This run uses the IHP SG13G2 PDK with a modified .lib file. The gates' delay, capacitance and power values were changed, so the results differ from those of the original IHP SG13G2. The other PDK files (.lef, .gds, wire RC) are unchanged.

## src/rtl/ps2_pkg.sv

```systemverilog
// Shared PS/2 decoder definitions: prefix/control byte constants, FSM states, event payload.
package ps2_pkg;

    localparam logic [7:0] PS2_PFX_EXT = 8'hE0;
    localparam logic [7:0] PS2_PFX_BRK = 8'hF0;

    localparam logic [7:0] PS2_CTL_NUL    = 8'h00;
    localparam logic [7:0] PS2_CTL_BAT_OK = 8'hAA;
    localparam logic [7:0] PS2_CTL_ECHO   = 8'hEE;
    localparam logic [7:0] PS2_CTL_ACK    = 8'hFA;
    localparam logic [7:0] PS2_CTL_BAT_FC = 8'hFC;
    localparam logic [7:0] PS2_CTL_BAT_FD = 8'hFD;
    localparam logic [7:0] PS2_CTL_RESEND = 8'hFE;
    localparam logic [7:0] PS2_CTL_ERR    = 8'hFF;

    typedef enum logic [1:0] {
        ST_IDLE,
        ST_GOT_E0,
        ST_GOT_F0,
        ST_GOT_E0F0
    } ps2_state_e;

    typedef struct packed {
        logic       ext;
        logic       brk;
        logic [7:0] code;
    } ps2_evt_t;

    function automatic logic is_ctrl(input logic [7:0] b);
        return (b == PS2_CTL_NUL)    || (b == PS2_CTL_BAT_OK) ||
               (b == PS2_CTL_ECHO)   || (b == PS2_CTL_ACK)    ||
               (b == PS2_CTL_BAT_FC) || (b == PS2_CTL_BAT_FD) ||
               (b == PS2_CTL_RESEND) || (b == PS2_CTL_ERR);
    endfunction

    function automatic logic is_pfx(input logic [7:0] b);
        return (b == PS2_PFX_EXT) || (b == PS2_PFX_BRK);
    endfunction

endpackage

```

## src/rtl/ps2_evt_fifo.sv

```systemverilog
// Synchronous event FIFO with registered head outputs; wrap pointers carry an extra bit
// so full and empty are distinguishable.
module ps2_evt_fifo
    import ps2_pkg::*;
#(
    parameter int unsigned DEPTH = 4
) (
    input  logic     clk,
    input  logic     rst,
    input  logic     push,
    input  ps2_evt_t din,
    input  logic     ready,
    output ps2_evt_t dout,
    output logic     valid,
    output logic     drop_c
);

    localparam int unsigned AW = $clog2(DEPTH);

    ps2_evt_t        mem [DEPTH];
    logic [AW:0]     wr_ptr;
    logic [AW:0]     rd_ptr;
    logic [AW:0]     wr_ptr_n;
    logic [AW:0]     rd_ptr_n;
    logic            pop_c;
    logic            full_c;
    logic            wr_en_c;

    // A full FIFO still accepts a push when the head leaves in the same cycle.
    always_comb begin
        pop_c    = valid && ready;
        full_c   = (wr_ptr[AW] != rd_ptr[AW]) && (wr_ptr[AW-1:0] == rd_ptr[AW-1:0]);
        wr_en_c  = push && (!full_c || pop_c);
        drop_c   = push && full_c && !pop_c;
        wr_ptr_n = wr_ptr + (AW+1)'(wr_en_c);
        rd_ptr_n = rd_ptr + (AW+1)'(pop_c);
    end

    always_ff @(posedge clk) begin
        if (wr_en_c) begin
            mem[wr_ptr[AW-1:0]] <= din;
        end
    end

    // Head register bypasses the array when the entry being written becomes the head.
    always_ff @(posedge clk or negedge rst) begin
        if (!rst) begin
            wr_ptr <= '0;
            rd_ptr <= '0;
            valid  <= 1'b0;
            dout   <= '0;
        end else begin
            wr_ptr <= wr_ptr_n;
            rd_ptr <= rd_ptr_n;
            valid  <= (wr_ptr_n != rd_ptr_n);
            if (wr_en_c && (wr_ptr == rd_ptr_n)) begin
                dout <= din;
            end else begin
                dout <= mem[rd_ptr_n[AW-1:0]];
            end
        end
    end

endmodule

```

## src/rtl/ps2_scan_sequencer.sv

```systemverilog
// PS/2 scan-code set 2 decoder with prefix timeout, event FIFO and sticky overflow.
// Optional typematic repeat filter enabled by defining PS2_REPEAT_FILTER_EN.
module ps2_scan_sequencer
    import ps2_pkg::*;
#(
    parameter int unsigned FIFO_DEPTH  = 4,
    parameter int unsigned TIMEOUT_CYC = 50000
) (
    input  logic       clk,
    input  logic       rst,
    input  logic [7:0] rx_byte,
    input  logic       rx_valid,
    output logic [7:0] evt_code,
    output logic       evt_ext,
    output logic       evt_break,
    output logic       evt_valid,
    input  logic       evt_ready,
    output logic       overflow,
    input  logic       clr_ovf,
    output logic       proto_err
);

    localparam int unsigned TW      = $clog2(TIMEOUT_CYC + 1);
    localparam logic [TW-1:0] TMO_MAX = TW'(TIMEOUT_CYC);

    ps2_state_e    state;
    ps2_state_e    state_n;
    logic [TW-1:0] tmo_cnt;
    logic          tmo_c;
    logic          emit_c;
    logic          keep_c;
    logic          perr_c;
    ps2_evt_t      evt_c;
    logic          push_q;
    ps2_evt_t      push_evt;
    ps2_evt_t      head;
    logic          drop_c;

    // Byte decode: control bytes abort any sequence; a byte beats a coincident timeout.
    always_comb begin
        state_n = state;
        emit_c  = 1'b0;
        perr_c  = 1'b0;
        evt_c   = '0;
        tmo_c   = (state != ST_IDLE) && (tmo_cnt == TMO_MAX);
        if (rx_valid) begin
            if (is_ctrl(rx_byte)) begin
                state_n = ST_IDLE;
            end else begin
                case (state)
                    ST_IDLE: begin
                        if (rx_byte == PS2_PFX_EXT) begin
                            state_n = ST_GOT_E0;
                        end else if (rx_byte == PS2_PFX_BRK) begin
                            state_n = ST_GOT_F0;
                        end else begin
                            emit_c = 1'b1;
                            evt_c  = '{ext: 1'b0, brk: 1'b0, code: rx_byte};
                        end
                    end
                    ST_GOT_E0: begin
                        if (rx_byte == PS2_PFX_BRK) begin
                            state_n = ST_GOT_E0F0;
                        end else if (rx_byte != PS2_PFX_EXT) begin
                            state_n = ST_IDLE;
                            emit_c  = 1'b1;
                            evt_c   = '{ext: 1'b1, brk: 1'b0, code: rx_byte};
                        end
                    end
                    ST_GOT_F0, ST_GOT_E0F0: begin
                        state_n = ST_IDLE;
                        if (is_pfx(rx_byte)) begin
                            perr_c = 1'b1;
                        end else begin
                            emit_c = 1'b1;
                            evt_c  = '{ext: (state == ST_GOT_E0F0), brk: 1'b1, code: rx_byte};
                        end
                    end
                    default: state_n = ST_IDLE;
                endcase
            end
        end else if (tmo_c) begin
            state_n = ST_IDLE;
        end
    end

`ifdef PS2_REPEAT_FILTER_EN
    logic       held_v;
    logic       held_ext;
    logic [7:0] held_code;
    logic       held_hit_c;

    // Repeated makes of the held key are typematic and suppressed.
    always_comb begin
        held_hit_c = held_v && (held_code == evt_c.code) && (held_ext == evt_c.ext);
        keep_c     = emit_c && !(!evt_c.brk && held_hit_c);
    end

    always_ff @(posedge clk or negedge rst) begin
        if (!rst) begin
            held_v    <= 1'b0;
            held_ext  <= 1'b0;
            held_code <= 8'h00;
        end else if (emit_c) begin
            if (!evt_c.brk) begin
                held_v    <= 1'b1;
                held_ext  <= evt_c.ext;
                held_code <= evt_c.code;
            end else if (held_hit_c) begin
                held_v <= 1'b0;
            end
        end
    end
`else
    assign keep_c = emit_c;
`endif

    // State, saturating prefix timer, event stage register and status flags.
    always_ff @(posedge clk or negedge rst) begin
        if (!rst) begin
            state     <= ST_IDLE;
            tmo_cnt   <= '0;
            push_q    <= 1'b0;
            push_evt  <= '0;
            proto_err <= 1'b0;
            overflow  <= 1'b0;
        end else begin
            state <= state_n;
            if (rx_valid) begin
                tmo_cnt <= '0;
            end else if ((state != ST_IDLE) && (tmo_cnt != TMO_MAX)) begin
                tmo_cnt <= tmo_cnt + TW'(1);
            end
            push_q    <= keep_c;
            push_evt  <= evt_c;
            proto_err <= perr_c;
            if (drop_c) begin
                overflow <= 1'b1;
            end else if (clr_ovf) begin
                overflow <= 1'b0;
            end
        end
    end

    ps2_evt_fifo #(
        .DEPTH (FIFO_DEPTH)
    ) u_fifo (
        .clk    (clk),
        .rst    (rst),
        .push   (push_q),
        .din    (push_evt),
        .ready  (evt_ready),
        .dout   (head),
        .valid  (evt_valid),
        .drop_c (drop_c)
    );

    assign evt_code  = head.code;
    assign evt_ext   = head.ext;
    assign evt_break = head.brk;

endmodule

```

## config.mk

```make
export PLATFORM = ihp-sg13g2
export DESIGN_NAME = ps2_scan_sequencer
export DESIGN_NICKNAME = d
export VERILOG_FILES = /design/src/rtl/ps2_pkg.sv /design/src/rtl/ps2_evt_fifo.sv /design/src/rtl/ps2_scan_sequencer.sv
export SDC_FILE = /design/constraint.sdc
export NUM_CORES = 1
export LEC_CHECK = 0
export BUFFER_PORTS_ARGS = -buffer_cell sg13g2_buf_2
export CAP_MARGIN = 20
export CORE_MARGIN = 22
export CORE_UTILIZATION = 59
export CTS_CLUSTER_SIZE = 8
export DETAILED_ROUTE_END_ITERATION = 16
export GPL_ROUTABILITY_DRIVEN = 0
export LIB_FILES = /design/modified/sg13g2_stdcell_typ_1p20V_25C.lib
export PLACE_DENSITY = 0.88
export SKIP_CTS_REPAIR_TIMING = 1
export SLEW_MARGIN = 20
export SYNTH_ARGS = -nofsm -noshare
export SYNTH_HDL_FRONTEND = slang
export SYNTH_HIERARCHICAL = 1
export SYNTH_SLANG_ARGS = --single-unit
```

## constraint.sdc

```tcl
create_clock -name clk -period 2.1 [get_ports clk]
set_input_delay 0.42 -clock clk [delete_from_list [all_inputs] [get_ports clk]]
set_output_delay 0.42 -clock clk [all_outputs]
set_load 0.05 [all_outputs]
```

## ihp-sg13g2_excerpts/config.mk

```make
# Some lines of ihp-sg13g2/config.mk
# A value set with ?= is a default, which the design's own settings replace.
export DONT_USE_CELLS += \
sg13g2_lgcp_1 \
sg13g2_sighold \
sg13g2_slgcp_1 \
sg13g2_dfrbp_2
export CORE_MARGIN ?= 17.5
export PLACE_DENSITY ?= 0.65
export MIN_ROUTING_LAYER    ?= Metal2
export MAX_ROUTING_LAYER    ?= Metal5
```

## ihp-sg13g2_excerpts/tech.lef

```lef
# Some lines of ihp-sg13g2/lef/sg13g2_tech.lef
LAYER Metal2
  TYPE ROUTING ;
  DIRECTION VERTICAL ;
  PITCH 0.48 ;
  WIDTH 0.20 ;
END Metal2
LAYER Metal3
  TYPE ROUTING ;
  DIRECTION HORIZONTAL ;
  PITCH 0.42 ;
  WIDTH 0.20 ;
END Metal3
LAYER Metal4
  TYPE ROUTING ;
  DIRECTION VERTICAL ;
  PITCH 0.48 ;
  WIDTH 0.20 ;
END Metal4
LAYER Metal5
  TYPE ROUTING ;
  DIRECTION HORIZONTAL ;
  PITCH 0.42 ;
  WIDTH 0.20 ;
END Metal5
# Some lines of ihp-sg13g2/lef/sg13g2_stdcell.lef
SITE CoreSite
  CLASS CORE ;
  SIZE 0.48 BY 3.78 ;
END CoreSite
```

## ihp-sg13g2_excerpts/setRC.tcl

```tcl
# Some lines of ihp-sg13g2/setRC.tcl
# Resistance in kohm and capacitance in pF, per um of wire. Final timing uses extracted values instead.
set_layer_rc -layer Metal2 -resistance 2.53519E-03 -capacitance 1.69121E-04
set_layer_rc -layer Metal3 -resistance 1.54329E-03 -capacitance 1.82832E-04
set_layer_rc -layer Metal4 -resistance 6.31424E-04 -capacitance 1.66454E-04
set_layer_rc -layer Metal5 -resistance 6.84051E-04 -capacitance 8.57431E-05
set_wire_rc -signal -resistance 2.07259E-03 -capacitance 1.73072E-04
set_wire_rc -clock -resistance 2.48603E-03 -capacitance 1.44812E-04
```

## ihp-sg13g2_excerpts/modified/cells.lib

```liberty
/* modified .lib (not the original values) */
/* Excerpt of the modified library that the flow read. It holds, for a selection of cell families,
   the type with the most instances after synthesis of run 1. It also covers part of the worst setup
   path after layout of run 1. Some of that path's arcs have their delay table, with only the index
   points near the path's slews and loads. Of an arc's conditions, only those that set its delay on
   the path are kept. The other tables are samples, cut to their first index points. Everything else
   is left out. */
/* /design/modified/sg13g2_stdcell_typ_1p20V_25C.lib (modified) */
library (sg13g2_stdcell_typ_1p20V_25C) {
  delay_model : table_lookup;
  capacitive_load_unit (1,pf);
  leakage_power_unit : "1pW";
  time_unit : "1ns";
  voltage_unit : "1V";
  nom_voltage : 1.2;
  power_lut_template (POWER_7x7ds1) {
    variable_1 : input_transition_time;
    variable_2 : total_output_net_capacitance;
  }
  lu_table_template (TIMING_DELAY_7x7ds1) {
    variable_1 : input_net_transition;
    variable_2 : total_output_net_capacitance;
  }
  power_lut_template (passive_POWER_7x1ds1) {
    variable_1 : input_transition_time;
  }
  cell (sg13g2_a21oi_1) {
    area : 9.072;
    cell_leakage_power : 90.4368;
    pin (Y) {
      direction : "output";
      function : "!((A1*A2)+B1)";
      max_capacitance : 0.3;
      timing () {
        related_pin : "A1";
        timing_sense : negative_unate;
        timing_type : combinational;
        cell_rise (TIMING_DELAY_7x7ds1) {
          index_1 ("0.0186, 0.0966, 0.174");
          index_2 ("0.001, 0.0234");
          values ( \
            "0.0511321, 0.194786", \
            "0.0791861, 0.230167", \
            "0.0945429, 0.259913" \
          );
        }
      }
    }
    pin (A1) {
      direction : "input";
      capacitance : 0.00235086;
    }
    pin (A2) {
      direction : "input";
      capacitance : 0.0023786;
    }
    pin (B1) {
      direction : "input";
      capacitance : 0.00224507;
    }
  }
  cell (sg13g2_and2_2) {
    area : 10.8864;
    pin (X) {
      direction : "output";
      function : "(A*B)";
      max_capacitance : 0.6;
      timing () {
        related_pin : "B";
        timing_sense : positive_unate;
        timing_type : combinational;
        cell_fall (TIMING_DELAY_7x7ds1) {
          index_1 ("0.174, 0.3294");
          index_2 ("0.001, 0.0468, 0.078");
          values ( \
            "0.190587, 0.281136, 0.328971", \
            "0.24652, 0.34267, 0.390838" \
          );
        }
      }
    }
    pin (A) {
      direction : "input";
      capacitance : 0.00231016;
    }
    pin (B) {
      direction : "input";
      capacitance : 0.00232343;
    }
  }
  cell (sg13g2_and3_1) {
    area : 12.7008;
    cell_leakage_power : 134.929;
    pin (X) {
      direction : "output";
      function : "(A*B*C)";
      max_capacitance : 0.3;
    }
    pin (A) {
      direction : "input";
      capacitance : 0.00230751;
    }
    pin (B) {
      direction : "input";
      capacitance : 0.00228811;
    }
    pin (C) {
      direction : "input";
      capacitance : 0.00229546;
    }
  }
  cell (sg13g2_buf_1) {
    area : 7.2576;
    cell_leakage_power : 87.1504;
    pin (X) {
      direction : "output";
      function : "A";
      max_capacitance : 0.3;
    }
    pin (A) {
      direction : "input";
      capacitance : 0.00217285;
    }
  }
  cell (sg13g2_buf_2) {
    area : 9.072;
    pin (X) {
      direction : "output";
      function : "A";
      max_capacitance : 0.6;
      timing () {
        related_pin : "A";
        timing_sense : positive_unate;
        timing_type : combinational;
        cell_rise (TIMING_DELAY_7x7ds1) {
          index_1 ("0.0186, 0.0966, 0.174, 0.3294");
          index_2 ("0.001, 0.0468, 0.078");
          values ( \
            "0.0532649, 0.119892, 0.161469", \
            "0.088833, 0.156487, 0.198018", \
            "0.111846, 0.180908, 0.222502", \
            "0.145152, 0.218231, 0.259149" \
          );
        }
      }
    }
    pin (A) {
      direction : "input";
      capacitance : 0.00251449;
    }
  }
  cell (sg13g2_dfrbpq_1) {
    area : 48.9888;
    cell_leakage_power : 382.887;
    pin (Q) {
      direction : "output";
      function : "IQ";
      max_capacitance : 0.3;
      timing () {
        related_pin : "CLK";
        timing_sense : non_unate;
        timing_type : rising_edge;
        cell_rise (TIMING_DELAY_7x7ds1) {
          index_1 ("0.0186, 0.0966");
          index_2 ("0.0234, 0.039, 0.0648");
          values ( \
            "0.21934, 0.262223, 0.333375", \
            "0.257105, 0.300103, 0.3709" \
          );
        }
      }
    }
    pin (CLK) {
      direction : "input";
      capacitance : 0.0025758;
      internal_power () {
        rise_power (passive_POWER_7x1ds1) {
          index_1 ("0.0186, 0.0966, 0.174");
          values ( \
            "0.0206575, 0.0199351, 0.0199845" \
          );
        }
      }
    }
    pin (D) {
      direction : "input";
      capacitance : 0.00132025;
    }
    pin (RESET_B) {
      direction : "input";
      capacitance : 0.00473059;
    }
    ff (IQ,IQN) {
      clear : "RESET_B'";
      clocked_on : "CLK";
      next_state : "D";
    }
  }
  cell (sg13g2_inv_1) {
    area : 5.4432;
    cell_leakage_power : 46.6224;
    pin (Y) {
      direction : "output";
      function : "!(A)";
      max_capacitance : 0.3;
      timing () {
        related_pin : "A";
        timing_sense : negative_unate;
        timing_type : combinational;
        cell_rise (TIMING_DELAY_7x7ds1) {
          index_1 ("0.0186, 0.0966, 0.174");
          index_2 ("0.001, 0.0234, 0.039");
          values ( \
            "0.0189195, 0.0781051, 0.117886", \
            "0.0366467, 0.117189, 0.158555", \
            "0.0455026, 0.148148, 0.194338" \
          );
        }
      }
    }
    pin (A) {
      direction : "input";
      capacitance : 0.00306817;
    }
  }
  cell (sg13g2_mux2_1) {
    area : 18.144;
    cell_leakage_power : 226.632;
    pin (X) {
      direction : "output";
      function : "(!S*A0)+(S*A1)";
      max_capacitance : 0.3;
      timing () {
        related_pin : "S";
        timing_sense : negative_unate;
        timing_type : combinational;
        when : "(A0 * !A1)";
        cell_fall (TIMING_DELAY_7x7ds1) {
          index_1 ("0.0186, 0.0966, 0.174");
          index_2 ("0.001, 0.0234, 0.039");
          values ( \
            "0.159398, 0.235387, 0.276933", \
            "0.197791, 0.273697, 0.315383", \
            "0.222256, 0.298026, 0.339884" \
          );
        }
      }
      internal_power () {
        related_pin : "S";
        rise_power (POWER_7x7ds1) {
          index_1 ("0.0186, 0.0966, 0.174");
          index_2 ("0.001, 0.0234");
          values ( \
            "0.0155213, 0.0161721", \
            "0.0153651, 0.0159829", \
            "0.0153117, 0.0158085" \
          );
        }
      }
    }
    pin (A0) {
      direction : "input";
      capacitance : 0.00300299;
    }
    pin (A1) {
      direction : "input";
      capacitance : 0.00311538;
    }
    pin (S) {
      direction : "input";
      capacitance : 0.00545433;
    }
  }
  cell (sg13g2_nand2_1) {
    area : 7.2576;
    cell_leakage_power : 86.1203;
    pin (Y) {
      direction : "output";
      function : "!(A*B)";
      max_capacitance : 0.3;
    }
    pin (A) {
      direction : "input";
      capacitance : 0.00331882;
    }
    pin (B) {
      direction : "input";
      capacitance : 0.00342484;
    }
  }
  cell (sg13g2_nand4_1) {
    area : 10.8864;
    pin (Y) {
      direction : "output";
      function : "!(A*B*C*D)";
      max_capacitance : 0.3;
      timing () {
        related_pin : "C";
        timing_sense : negative_unate;
        timing_type : combinational;
        cell_fall (TIMING_DELAY_7x7ds1) {
          index_1 ("0.0186, 0.0966, 0.174");
          index_2 ("0.001, 0.0234, 0.039");
          values ( \
            "0.0902763, 0.29311, 0.432768", \
            "0.119518, 0.327296, 0.46743", \
            "0.13995, 0.357014, 0.497938" \
          );
        }
      }
    }
    pin (A) {
      direction : "input";
      capacitance : 0.00330168;
    }
    pin (B) {
      direction : "input";
      capacitance : 0.00346189;
    }
    pin (C) {
      direction : "input";
      capacitance : 0.00348343;
    }
    pin (D) {
      direction : "input";
      capacitance : 0.00344924;
    }
  }
  cell (sg13g2_nor2_1) {
    area : 7.2576;
    cell_leakage_power : 58.8757;
    pin (Y) {
      direction : "output";
      function : "!(A+B)";
      max_capacitance : 0.3;
      timing () {
        related_pin : "A";
        timing_sense : negative_unate;
        timing_type : combinational;
        cell_rise (TIMING_DELAY_7x7ds1) {
          index_1 ("0.0186, 0.0966");
          index_2 ("0.001, 0.0234");
          values ( \
            "0.0536933, 0.221334", \
            "0.0839816, 0.261171" \
          );
        }
      }
    }
    pin (A) {
      direction : "input";
      capacitance : 0.00304068;
    }
    pin (B) {
      direction : "input";
      capacitance : 0.00291906;
    }
  }
  cell (sg13g2_o21ai_1) {
    area : 9.072;
    cell_leakage_power : 91.1808;
    pin (Y) {
      direction : "output";
      function : "!((A1+A2)*B1)";
      max_capacitance : 0.3;
      timing () {
        related_pin : "A1";
        timing_sense : negative_unate;
        timing_type : combinational;
        cell_rise (TIMING_DELAY_7x7ds1) {
          index_1 ("0.0186, 0.0966, 0.174");
          index_2 ("0.001, 0.0234");
          values ( \
            "0.0728572, 0.243753", \
            "0.10393, 0.279075", \
            "0.124134, 0.309304" \
          );
        }
      }
    }
    pin (A1) {
      direction : "input";
      capacitance : 0.00374242;
    }
    pin (A2) {
      direction : "input";
      capacitance : 0.00370807;
    }
    pin (B1) {
      direction : "input";
      capacitance : 0.00356269;
    }
  }
  cell (sg13g2_or2_1) {
    area : 9.072;
    cell_leakage_power : 71.2349;
    pin (X) {
      direction : "output";
      function : "(A+B)";
      max_capacitance : 0.3;
      timing () {
        related_pin : "B";
        timing_sense : positive_unate;
        timing_type : combinational;
        cell_rise (TIMING_DELAY_7x7ds1) {
          index_1 ("0.0186, 0.0966");
          index_2 ("0.001, 0.0234, 0.039");
          values ( \
            "0.0636727, 0.143736, 0.196592", \
            "0.105365, 0.186278, 0.239314" \
          );
        }
      }
    }
    pin (A) {
      direction : "input";
      capacitance : 0.00234531;
    }
    pin (B) {
      direction : "input";
      capacitance : 0.00218226;
    }
  }
  cell (sg13g2_tiehi) {
    area : 7.2576;
    cell_leakage_power : 46.4529;
    pin (L_HI) {
      direction : "output";
      function : "1";
    }
  }
  cell (sg13g2_xnor2_1) {
    area : 14.5152;
    cell_leakage_power : 200.61;
    pin (Y) {
      direction : "output";
      function : "!(A^B)";
      max_capacitance : 0.3;
      timing () {
        related_pin : "B";
        timing_sense : positive_unate;
        timing_type : combinational;
        when : "A";
        cell_rise (TIMING_DELAY_7x7ds1) {
          index_1 ("0.174, 0.3294");
          index_2 ("0.001, 0.0234, 0.039");
          values ( \
            "0.192253, 0.301628, 0.370221", \
            "0.239896, 0.353217, 0.421479" \
          );
        }
      }
      internal_power () {
        related_pin : "B";
        rise_power (POWER_7x7ds1) {
          index_1 ("0.0186, 0.0966, 0.174");
          index_2 ("0.001, 0.0234, 0.039");
          values ( \
            "0.0108979, 0.0108526, 0.0106053", \
            "0.0104359, 0.0106519, 0.0105994", \
            "0.0104436, 0.010671, 0.0105957" \
          );
        }
      }
    }
    pin (A) {
      direction : "input";
      capacitance : 0.00646506;
    }
    pin (B) {
      direction : "input";
      capacitance : 0.00585156;
    }
  }
}
```

The following results are with the modified .lib, not the original.
## The excerpt's cells in the synthesized netlist of run 1

Instances and area:

| library cell | count | area of all instances (µm²) |
|---|---|---|
| dfrbpq_1 | 88 | 4311.0 |
| mux2_1 | 57 | 1034.2 |
| nor2_1 | 22 | 159.7 |
| xnor2_1 | 13 | 188.7 |
| nand2_1 | 11 | 79.8 |
| inv_1 | 11 | 59.9 |
| and3_1 | 8 | 101.6 |
| nand4_1 | 7 | 76.2 |
| a21oi_1 | 5 | 45.4 |
| or2_1 | 5 | 45.4 |
| buf_1 | 5 | 36.3 |
| buf_2 | 4 | 36.3 |
| o21ai_1 | 2 | 18.1 |
| tiehi | 1 | 7.3 |
| other types (20) | 78 | 1181.1 |
| all cells | 317 | 7380.9 |

## Worst setup path after layout of run 1, arc by arc

With extracted wires. A load is pins plus wire; the timer also models wire resistance, so a delay can differ from the table's value at that load.

- Path kind: register to register
- Launch clock arrival: 0.3076 ns

Arcs:

| library cell | timing arc | edges | wire delay to the input (ns) | input transition (ns) | output load (pF) | arc delay (ns) | arrival at the output (ns) |
|---|---|---|---|---|---|---|---|
| dfrbpq_1 | CLK->Q | rise->rise | 0.0000 | 0.0315 | 0.0459 | 0.2872 | 0.5948 |
| xnor2_1 | B->Y | rise->rise | 0.0006 | 0.1888 | 0.0055 | 0.2186 | 0.8140 |
| nand4_1 | C->Y | rise->fall | 0.0000 | 0.1568 | 0.0167 | 0.2863 | 1.1004 |
| and2_2 | B->X | fall->fall | 0.0002 | 0.2464 | 0.0429 | 0.3015 | 1.4020 |
| nand2_1 | B->Y | fall->rise | 0.0006 | 0.1146 | 0.0095 | 0.1005 | 1.5032 |
| or2_1 | B->X | rise->rise | 0.0000 | 0.0786 | 0.0176 | 0.1554 | 1.6586 |
| buf_2 | A->X | rise->rise | 0.0002 | 0.0990 | 0.0655 | 0.1815 | 1.8403 |
| mux2_1 | S->X | rise->fall | 0.0009 | 0.1328 | 0.0034 | 0.2172 | 2.0584 |

- Arrival: 2.0584 ns
- Required time: 2.2890 ns
- Setup slack: 0.2306 ns

The following results are with the modified .lib, not the original.
==> results of run 1 <==
==> through the flow <==
stage	std cells	total power [mW]	area, um2	hold slack [ns]
detailed placement	390	7.39	7950	0.316
global placement	390	7.32	7950	0.313
CTS	415	8.53	8410	0.240
floorplan	356	7.11	7660	0.292
global route	415	8.72	8410	0.234
finish	415	8.52	8410	0.251
==> layout make-up <==
type                    instances  area (um2)
repair buffers                 48         435
clock buffers                  25         464
flip-flops and latches         88        4310
tie cells                      40         290
multi-input cells             203        2850
fillers                       521        3800
inverters                      11        59.9
==> registers in the layout, summed over array words and instances (netlist names), 2 cells and up <==
register	count
u_fifo/rd_ptr	3
state	2
tmo_cnt	16
u_fifo/dout	10
push_evt	10
u_fifo/wr_ptr	3
u_fifo/mem	40
==> synth_stat cells, types with 4 or more instances <==
master,n,share of area
nand3_1,10,0.012
and2_1,6,0.0074
nand2_1,11,0.011
xor2_1,8,0.016
nor4_1,8,0.012
mux2_1,57,0.14
mux4_1,10,0.052
and3_1,8,0.014
nand4_1,7,0.010
a21oi_1,5,0.0061
nor2_1,22,0.022
inv_1,11,0.0081
buf_2,4,0.0049
nor3_1,6,0.0074
nor2b_1,7,0.0086
buf_1,5,0.0049
xnor2_1,13,0.026
or2_1,5,0.0061
dfrbpq_1,88,0.58
==> worst register-to-register path: stages, from the launching register on <==
cell,delay [ns]
dfrbpq_1,0.29
xnor2_1,0.22
nand4_1,0.29
and2_2,0.30
nand2_1,0.10
or2_1,0.16
buf_2,0.18
mux2_1,0.22
==> logic make-up after synthesis <==
group | Yosys count
AO/OA/AOI/OAI | 12
XOR/XNOR | 21
buffers and inverters | 25
flip-flops | 88
multiplexers | 67
other | 1
AND/OR/NAND/NOR | 103
==> power by group <==
part | switching (mW) | internal (mW)
clock | 0.395 | 0.747
combinational | 0.620 | 1.29
sequential | 0.169 | 5.30
total | 1.18 | 7.33
==> routing by layer <==
layer   up-vias  global-route usage
Metal5        -                   0
Metal4        4             0.00287
Metal3       68              0.0949
Metal2     1162               0.174
Metal1     1350                   -
==> how the worst max path moves through the flow <==
stage	start	endpoint	slack, ns	cells past startpoint
after detailed placement	evt_ready	u_fifo/dout[4]	0.11	7
after CTS	u_fifo/wr_ptr[0]	u_fifo/mem[1][2]	0.20	7
after global placement	evt_ready	u_fifo/dout[6]	0.17	7
after global routing	u_fifo/wr_ptr[0]	u_fifo/mem[1][3]	0.04	7
after floorplan	evt_ready	u_fifo/dout[0]	0.30	6
final	u_fifo/wr_ptr[0]	u_fifo/mem[1][7]	0.23	7
==> results.sh, run 1 <==
export IMPL_status="finished with violations"
export IMPL_failed_checks="max-fanout violations"
export IMPL_synthMuxAreaShare=0.192
export IMPL_grt_pass1_wl_um=17900
export IMPL_ys_types=34
export IMPL_hold_violations=0
export IMPL_rsz0062_at_grt="false"
export IMPL_reg2reg_depth=7
export IMPL_syn_inst=317
export IMPL_portBuffers=25
export IMPL_synth_compound_area_frac=0.0172
export IMPL_cp_slowest_stage_delay_ns=0.30
export IMPL_cp_max_fo=8
export IMPL_drt_iter0_markers=149
export IMPL_drv_fanout=1
export IMPL_crit_buf_inv=1
export IMPL_min_from="rx_valid"
export IMPL_crit_family="simple AND/OR/NAND/NOR gates"
export IMPL_coreArea_um2=12200
export IMPL_crit_chain="xnor2_1 -> nand4_1 -> and2_2 -> nand2_1 -> or2_1 -> buf_2 -> mux2_1"
export IMPL_dr_max_layer_used="Metal5"
export IMPL_slowest_stage="and2_2"
export IMPL_skew_ns=0.00274
export IMPL_cts_buffers=17
export IMPL_holdPathStages=2
export IMPL_core_rowCount=29
export IMPL_tritoncts="built"
export IMPL_antenna_cells=0
export IMPL_fmax_mhz=535
export IMPL_cp_arrival_ns=2.06
export IMPL_drt_metal2_wl_um=6100
export IMPL_reg2reg_to="u_fifo/mem[1][7]"
export IMPL_die_x_um=156
export IMPL_cts_root_buf="buf_4"
export IMPL_timing_final_ws_setup_ns=0.231
export IMPL_cellLeakagePower_nw=235
export IMPL_worstMarginPinSlew_ns=0.420
export IMPL_max_cap_violations=0
export IMPL_via_count=2584
export IMPL_drv_slew=0
export IMPL_htree_levels=4
export IMPL_seq_area_frac_synth=0.584
export IMPL_min_to="tmo_cnt[1]"
export IMPL_cts_buffer_depth=2
export IMPL_wl_per_cell_um=26.5
export IMPL_place_ws_ns=0.115
export IMPL_via_per_inst=6.23
export IMPL_wl_metal3_um=4460
export IMPL_wl_um=11000
export IMPL_io_pins=26
export IMPL_routed_wl_metal4_um=423
export IMPL_startpoint_type="register"
export IMPL_clkTransAtPathRegs_ns=0.03
export IMPL_drtPass1Iterations=4
export IMPL_grtUsageTotal=0.0655
export IMPL_crit_required_ns=2.29
export IMPL_crit_type="reg -> reg"
export IMPL_min_period_ns=1.87
export IMPL_synthFlopType="dfrbpq_1"
export IMPL_layout_common_cells="dfrbpq_1, mux2_1, tiehi, buf_2, nor2_1"
export IMPL_layout_commonest_cell="dfrbpq_1"
export IMPL_relSlewSlack=0.832
export IMPL_setup_violations=0
export IMPL_synth_comb_area_leader="multiplexers"
export IMPL_clock_sinks=88
export IMPL_synth_simple_gate_area_frac=0.136
export IMPL_ys_ff_latch=88
export IMPL_endpoint_kind="register"
export IMPL_synth_area_um2=7380
export IMPL_clock_latency_ns=0.31
export IMPL_irDropWorstVdd_uv=16200
export IMPL_r2r_start="u_fifo/wr_ptr[0]"
export IMPL_min_path_type="in -> reg"
export IMPL_period_share=0.890
export IMPL_area_growth_pct=14.0
export IMPL_drcViolationCount=0
export IMPL_setup_tns_final_ns=0
export IMPL_syn_avg_cell_area_um2=23.3
export IMPL_fin_nets=422
export IMPL_overflow=0
export IMPL_dieArea_um2=24300
export IMPL_drive_above_1_share=0.161
export IMPL_power_density_nw_per_um2=1010
export IMPL_grt_pass1_vias=2730
export IMPL_fp_dieH_um=156
export IMPL_nWellTaps=0
export IMPL_synth_xor_xnor_area_share=0.0413
export IMPL_rrSetupSlack_ns=0.23
export IMPL_yosys_warnings=4
export IMPL_grt_max_degree=17
export IMPL_initial_core_util=0.605
export IMPL_detail_route_antenna_nets=0
export IMPL_dpl_hpwl_um=8200
export IMPL_final_core_util=0.689
export IMPL_antenna_found_initial=0
(Power assumes the default switching activity.)
==> inputs of run 2 (changes only) <==
--- a/config.mk
+++ b/config.mk
@@ -13,7 +13,7 @@
 export DETAILED_ROUTE_END_ITERATION = 16
 export GPL_ROUTABILITY_DRIVEN = 0
 export LIB_FILES = /design/modified/sg13g2_stdcell_typ_1p20V_25C.lib
-export PLACE_DENSITY = 0.88
+export PLACE_DENSITY_LB_ADDON = 0.12
 export SKIP_CTS_REPAIR_TIMING = 1
 export SLEW_MARGIN = 20
 export SYNTH_ARGS = -nofsm -noshare
The following results are with the modified .lib, not the original.
==> run 2 against run 1 <==
The flow still finishes with violations (max-fanout violations). Register-to-register slack better by 0.09 ns. Critical path depth is the same. Power down 0.54%. Non-clock buffer count grew 3. Hold slack improved by 0.051 ns. Sequential cell count stayed put. Die area unchanged. Via count down 2.5%. Global-route usage shrank 0.26 points.
==> results.sh, run 2 (synthesis gave the netlist of run 1 again) <==
export IMPL_status="finished with violations"
export IMPL_failed_checks="max-fanout violations"
export IMPL_portBuffers=25
export IMPL_htree_levels=4
export IMPL_overflow=0
export IMPL_fp_dieH_um=156
export IMPL_grt_max_degree=17
export IMPL_setup_violations=0
export IMPL_clock_latency_ns=0.31
export IMPL_antenna_cells=0
export IMPL_comb_power_share=0.221
export IMPL_skew_ns=0.00437
export IMPL_largest_register_ffs=40
export IMPL_setup_tns_final_ns=0
export IMPL_crit_type="reg -> reg"
export IMPL_clkTransAtPathRegs_ns=0.03
export IMPL_fillerInstances=528
export IMPL_worstMarginPinSlew_ns=0.398
export IMPL_power_internal_mw=7.32
export IMPL_nWellTaps=0
export IMPL_layout_commonest_cell="dfrbpq_1"
export IMPL_stdcell_area_um2=8410
export IMPL_grt_pass1_vias=2692
export IMPL_fin_nets=425
export IMPL_io_pins=26
export IMPL_endpoint_kind="register"
export IMPL_drt_metal2_wl_um=5480
export IMPL_drtPass1Iterations=5
export IMPL_initial_core_util=0.605
export IMPL_core_rowCount=29
export IMPL_timing_final_ws_setup_ns=0.321
export IMPL_cp_arrival_ns=1.97
export IMPL_die_x_um=156
export IMPL_grtUsageTotal=0.0629
export IMPL_startpoint_type="register"
export IMPL_p_sw_frac=0.135
export IMPL_min_period_ns=1.78
export IMPL_coreArea_um2=12200
export IMPL_dpl_hpwl_um=7760
export IMPL_cts_root_buf="buf_4"
export IMPL_hold_ws_ns=0.303
export IMPL_dieArea_um2=24300
export IMPL_cts_buffers=17
export IMPL_grt_pass1_wl_um=16800
export IMPL_clock_sinks=88
export IMPL_multi_input_area_um2=2850
export IMPL_place_ws_ns=0.128
export IMPL_tritoncts="built"
export IMPL_wl_per_cell_um=24.8
export IMPL_power_total_mw=8.47
export IMPL_cts_buffer_depth=2
export IMPL_period_share=0.847
export IMPL_max_cap_violations=0
export IMPL_regArea_um2=4310
export IMPL_fmax_mhz=562
export IMPL_layout_common_cells="dfrbpq_1, mux2_1, tiehi, buf_2, nor2_1"
export IMPL_place_area_um2=7950
export IMPL_detail_route_antenna_nets=0
export IMPL_wl_metal3_um=4600
export IMPL_drcViolationCount=0
export IMPL_via_per_inst=6.03
export IMPL_drv_slew=0
export IMPL_crit_required_ns=2.29
export IMPL_rsz0062_at_grt="false"
export IMPL_hold_violations=0
export IMPL_drt_iter0_markers=201
export IMPL_drive_above_1_share=0.153
export IMPL_final_cell_count_no_fill=418
export IMPL_final_core_util=0.689
export IMPL_wl_um=10400
export IMPL_via_count=2520
export IMPL_drv_fanout=1
export IMPL_routed_wl_metal4_um=275
export IMPL_clkPwrFrac=0.135
export IMPL_cp_max_fo=8
export IMPL_area_growth_pct=14.0
export IMPL_power_density_nw_per_um2=1010
export IMPL_min_path_type="in -> reg"
export IMPL_irDropWorstVdd_uv=13800
export IMPL_seqPwrFrac=0.644
export IMPL_p_sw_mw=1.15
export IMPL_dp_cells=393
export IMPL_antenna_found_initial=0
export IMPL_cellLeakagePower_nw=234
export IMPL_relSlewSlack=0.841
-- run 2: cell types whose count changed in the layout (fill, tap and decap cells not counted), sizes merged --
cell  before  now
buf       73   76
-- run 2: final cells by class --
| class | count | share of cell area |
|---|---|---|
| sequential | 88 | 0.512 |
| multi-input combinational | 203 | 0.339 |
| clock buffer | 25 | 0.0552 |
| timing repair buffer | 51 | 0.0522 |
| tie | 40 | 0.0345 |
| inverter | 11 | 0.00712 |
-- run 2: per-layer routing --
metal,part of all wire,global-route usage
Metal4,0.027,0.00210
Metal3,0.44,0.0996
Metal5,0,0
Metal2,0.53,0.157
-- run 2: worst paths after layout --
path                       cells past startpoint                to        startpoint  slack [ns]
max                                            7  u_fifo/mem[1][4]  u_fifo/wr_ptr[0]        0.32
max reg2reg                                    7  u_fifo/mem[1][4]  u_fifo/wr_ptr[0]        0.32
min in group asynchronous                      1          state[1]               rst        0.33
min                                            2       push_evt[6]        rx_byte[6]        0.30
min reg2reg                                    2       tmo_cnt[11]       tmo_cnt[11]        0.33
max in group asynchronous                      3  u_fifo/rd_ptr[1]               rst        1.34
-- run 2: power groups by stage --
| stage | Sequential [mW] | Combinational (mW) | Clock, mW |
|---|---|---|---|
| after floorplan | 5.55 | 1.56 | 0 |
| after global placement | 5.49 | 1.85 | 0 |
| after detailed placement | 5.50 | 1.88 | 0 |
| after CTS | 5.46 | 1.88 | 1.16 |
| after global routing | 5.48 | 1.98 | 1.23 |
| final | 5.46 | 1.87 | 1.14 |
-- run 2: critical path: stages, from the launching register on --
cell      delay [ns]
dfrbpq_1        0.28
xnor2_1         0.21
nand4_1         0.19
and2_1          0.27
nand2_1         0.12
or2_1           0.16
buf_2           0.20
mux2_1          0.22
==> inputs of run 3 (changes only) <==
==> constraint.sdc (replaced) <==
create_clock -name clk -period 1.79 [get_ports clk]
set_input_delay 0.358 -clock clk [delete_from_list [all_inputs] [get_ports clk]]
set_output_delay 0.358 -clock clk [all_outputs]
set_load 0.05 [all_outputs]
The following results are with the modified .lib, not the original.
==> run 3 against run 2 <==
The run still ends with max-fanout violations unresolved. Sequential power up 17%. Hold slack lost 0.056 ns. Setup slack got worse by 0.20 ns. Count of clock-buffer cells in the layout did not move. Power up 18%. Via count rose by 0.60%. Clock skew is essentially flat. Core utilization up 0.62 points. Critical path type unchanged. Highest routed layer unchanged.
==> results.sh, run 3 (synthesis gave the netlist of run 1 again) <==
export IMPL_status="finished with violations"
export IMPL_failed_checks="max-fanout violations"
export IMPL_grt_pass1_vias=2708
export IMPL_crit_required_ns=1.98
export IMPL_drv_fanout=1
export IMPL_reg2reg_depth=6
export IMPL_stdcell_area_um2=8490
export IMPL_dpl_hpwl_um=8080
export IMPL_cts_buffer_depth=2
export IMPL_cp_depth=6
export IMPL_via_count=2535
export IMPL_wl_per_cell_um=25.0
export IMPL_worstMarginPinSlew_ns=0.405
export IMPL_grt_metal4_usage=0.00210
export IMPL_power_total_mw=10.0
export IMPL_slowest_stage="nor4_2"
export IMPL_crit_family="simple AND/OR/NAND/NOR gates"
export IMPL_hold_ws_ns=0.247
export IMPL_r2r_start="u_fifo/rd_ptr[0]"
export IMPL_clock_sinks=88
export IMPL_tritoncts="built"
export IMPL_place_ws_ns=-0.0470
export IMPL_cts_buffers=17
export IMPL_cts_root_buf="buf_4"
export IMPL_routed_wl_metal4_um=153
export IMPL_clock_latency_ns=0.31
export IMPL_via_per_inst=5.95
export IMPL_crit_buf_inv=1
export IMPL_final_core_util=0.695
export IMPL_largest_register_ffs=40
export IMPL_metal3_usage=0.101
export IMPL_place_area_um2=8020
export IMPL_drtPass1Iterations=4
export IMPL_initial_core_util=0.605
export IMPL_hold_violations=0
export IMPL_nWellTaps=0
export IMPL_layout_common_cells="dfrbpq_1, mux2_1, tiehi, buf_2, buf_1"
export IMPL_busiest_layer="Metal2"
export IMPL_relSlewSlack=0.839
export IMPL_cp_arrival_ns=1.86
export IMPL_grt_max_degree=17
export IMPL_cp_slowest_stage_delay_ns=0.32
export IMPL_overflow=0
export IMPL_startpoint_type="register"
export IMPL_period_share=0.931
export IMPL_cp_startpoint="u_fifo/rd_ptr[0]"
export IMPL_drt_iter0_markers=136
export IMPL_crit_chain="nand4_1 -> xor2_1 -> xnor2_1 -> nor4_2 -> buf_8 -> mux2_1"
export IMPL_fmax_mhz=600
export IMPL_min_period_ns=1.67
export IMPL_htree_levels=4
export IMPL_drive_above_1_share=0.155
export IMPL_antenna_cells=0
export IMPL_clkTransAtPathRegs_ns=0.03
export IMPL_die_x_um=156
export IMPL_wl_um=10700
export IMPL_power_density_nw_per_um2=1180
export IMPL_antenna_found_initial=0
export IMPL_portBuffers=25
export IMPL_io_pins=26
export IMPL_grtUsageTotal=0.0650
export IMPL_endpoint_kind="register"
export IMPL_core_rowCount=29
export IMPL_dieArea_um2=24300
export IMPL_coreArea_um2=12200
export IMPL_detail_route_antenna_nets=0
export IMPL_min_path_type="in -> async"
export IMPL_crit_type="reg -> reg"
export IMPL_drcViolationCount=0
export IMPL_drt_metal2_wl_um=5960
export IMPL_setup_violations=0
export IMPL_timing_final_ws_setup_ns=0.123
export IMPL_grt_util_metal2=0.165
export IMPL_rrSetupSlack_ns=0.12
export IMPL_endpoint="u_fifo/dout[2]"
export IMPL_reg2reg_to="u_fifo/dout[2]"
export IMPL_rsz0062_at_grt="false"
export IMPL_fp_dieH_um=156
export IMPL_fin_nets=433
export IMPL_skew_ns=0.00428
export IMPL_drv_slew=0
export IMPL_area_growth_pct=15.0
export IMPL_cellLeakagePower_nw=227
export IMPL_max_cap_violations=0
export IMPL_irDropWorstVdd_uv=12500
export IMPL_grt_pass1_wl_um=17500
export IMPL_layout_commonest_cell="dfrbpq_1"
export IMPL_wl_metal3_um=4560
export IMPL_cp_max_fo=8
run 3: cell types whose count changed in the layout (fill, tap and decap cells not counted):
cell    previous run  this run
buf_8             17        18
and2_1             6         5
and2_2             0         1
buf_1             21        28
run 3: how the worst min path moves through the flow:
stage / slack (ns) / startpoint / cells past startpoint / endpoint
after floorplan: 0.29 / tmo_cnt[11] / 2 / tmo_cnt[11]
after global placement: 0.31 / tmo_cnt[11] / 2 / tmo_cnt[11]
after detailed placement: 0.31 / tmo_cnt[11] / 2 / tmo_cnt[11]
after CTS: 0.23 / rx_byte[2] / 2 / push_evt[2]
after global routing: 0.22 / rx_byte[2] / 2 / push_evt[2]
final: 0.25 / rst / 1 / push_evt[5]
run 3: final cells by class:
class                   instances  area (um2)
flip-flops and latches         88        4310
fillers                       549        3720
multi-input cells             203        2850
repair buffers                 59         513
clock buffers                  25         464
tie cells                      40         290
inverters                      11        59.9
run 3: report_power, final:
group	total (mW)	switching, mW	internal [mW]
logic	2.27	0.735	1.54
registers	6.39	0.173	6.22
clock network	1.35	0.471	0.877
total	10.0	1.38	8.63
run 3: worst register-to-register path, stage by stage (launching register included):
cell	delay [ns]
dfrbpq_1	0.23
nand4_1	0.18
xor2_1	0.24
xnor2_1	0.24
nor4_2	0.32
buf_8	0.16
mux2_1	0.18
run 3: routing by layer:
metal / part of all wire / up-vias
Metal2: 0.56 / 1130
Metal5: 0 / -
Metal3: 0.43 / 31
Metal1: - / 1374
Metal4: 0.014 / 0
run 3: metrics by stage:
stage	std cells	setup TNS, ns
2_1_floorplan	356	0
3_3_place_gp	400	0
3_5_place_dp	400	-0.430
4_1_cts	425	0
5_1_grt	426	0
6_report	426	0
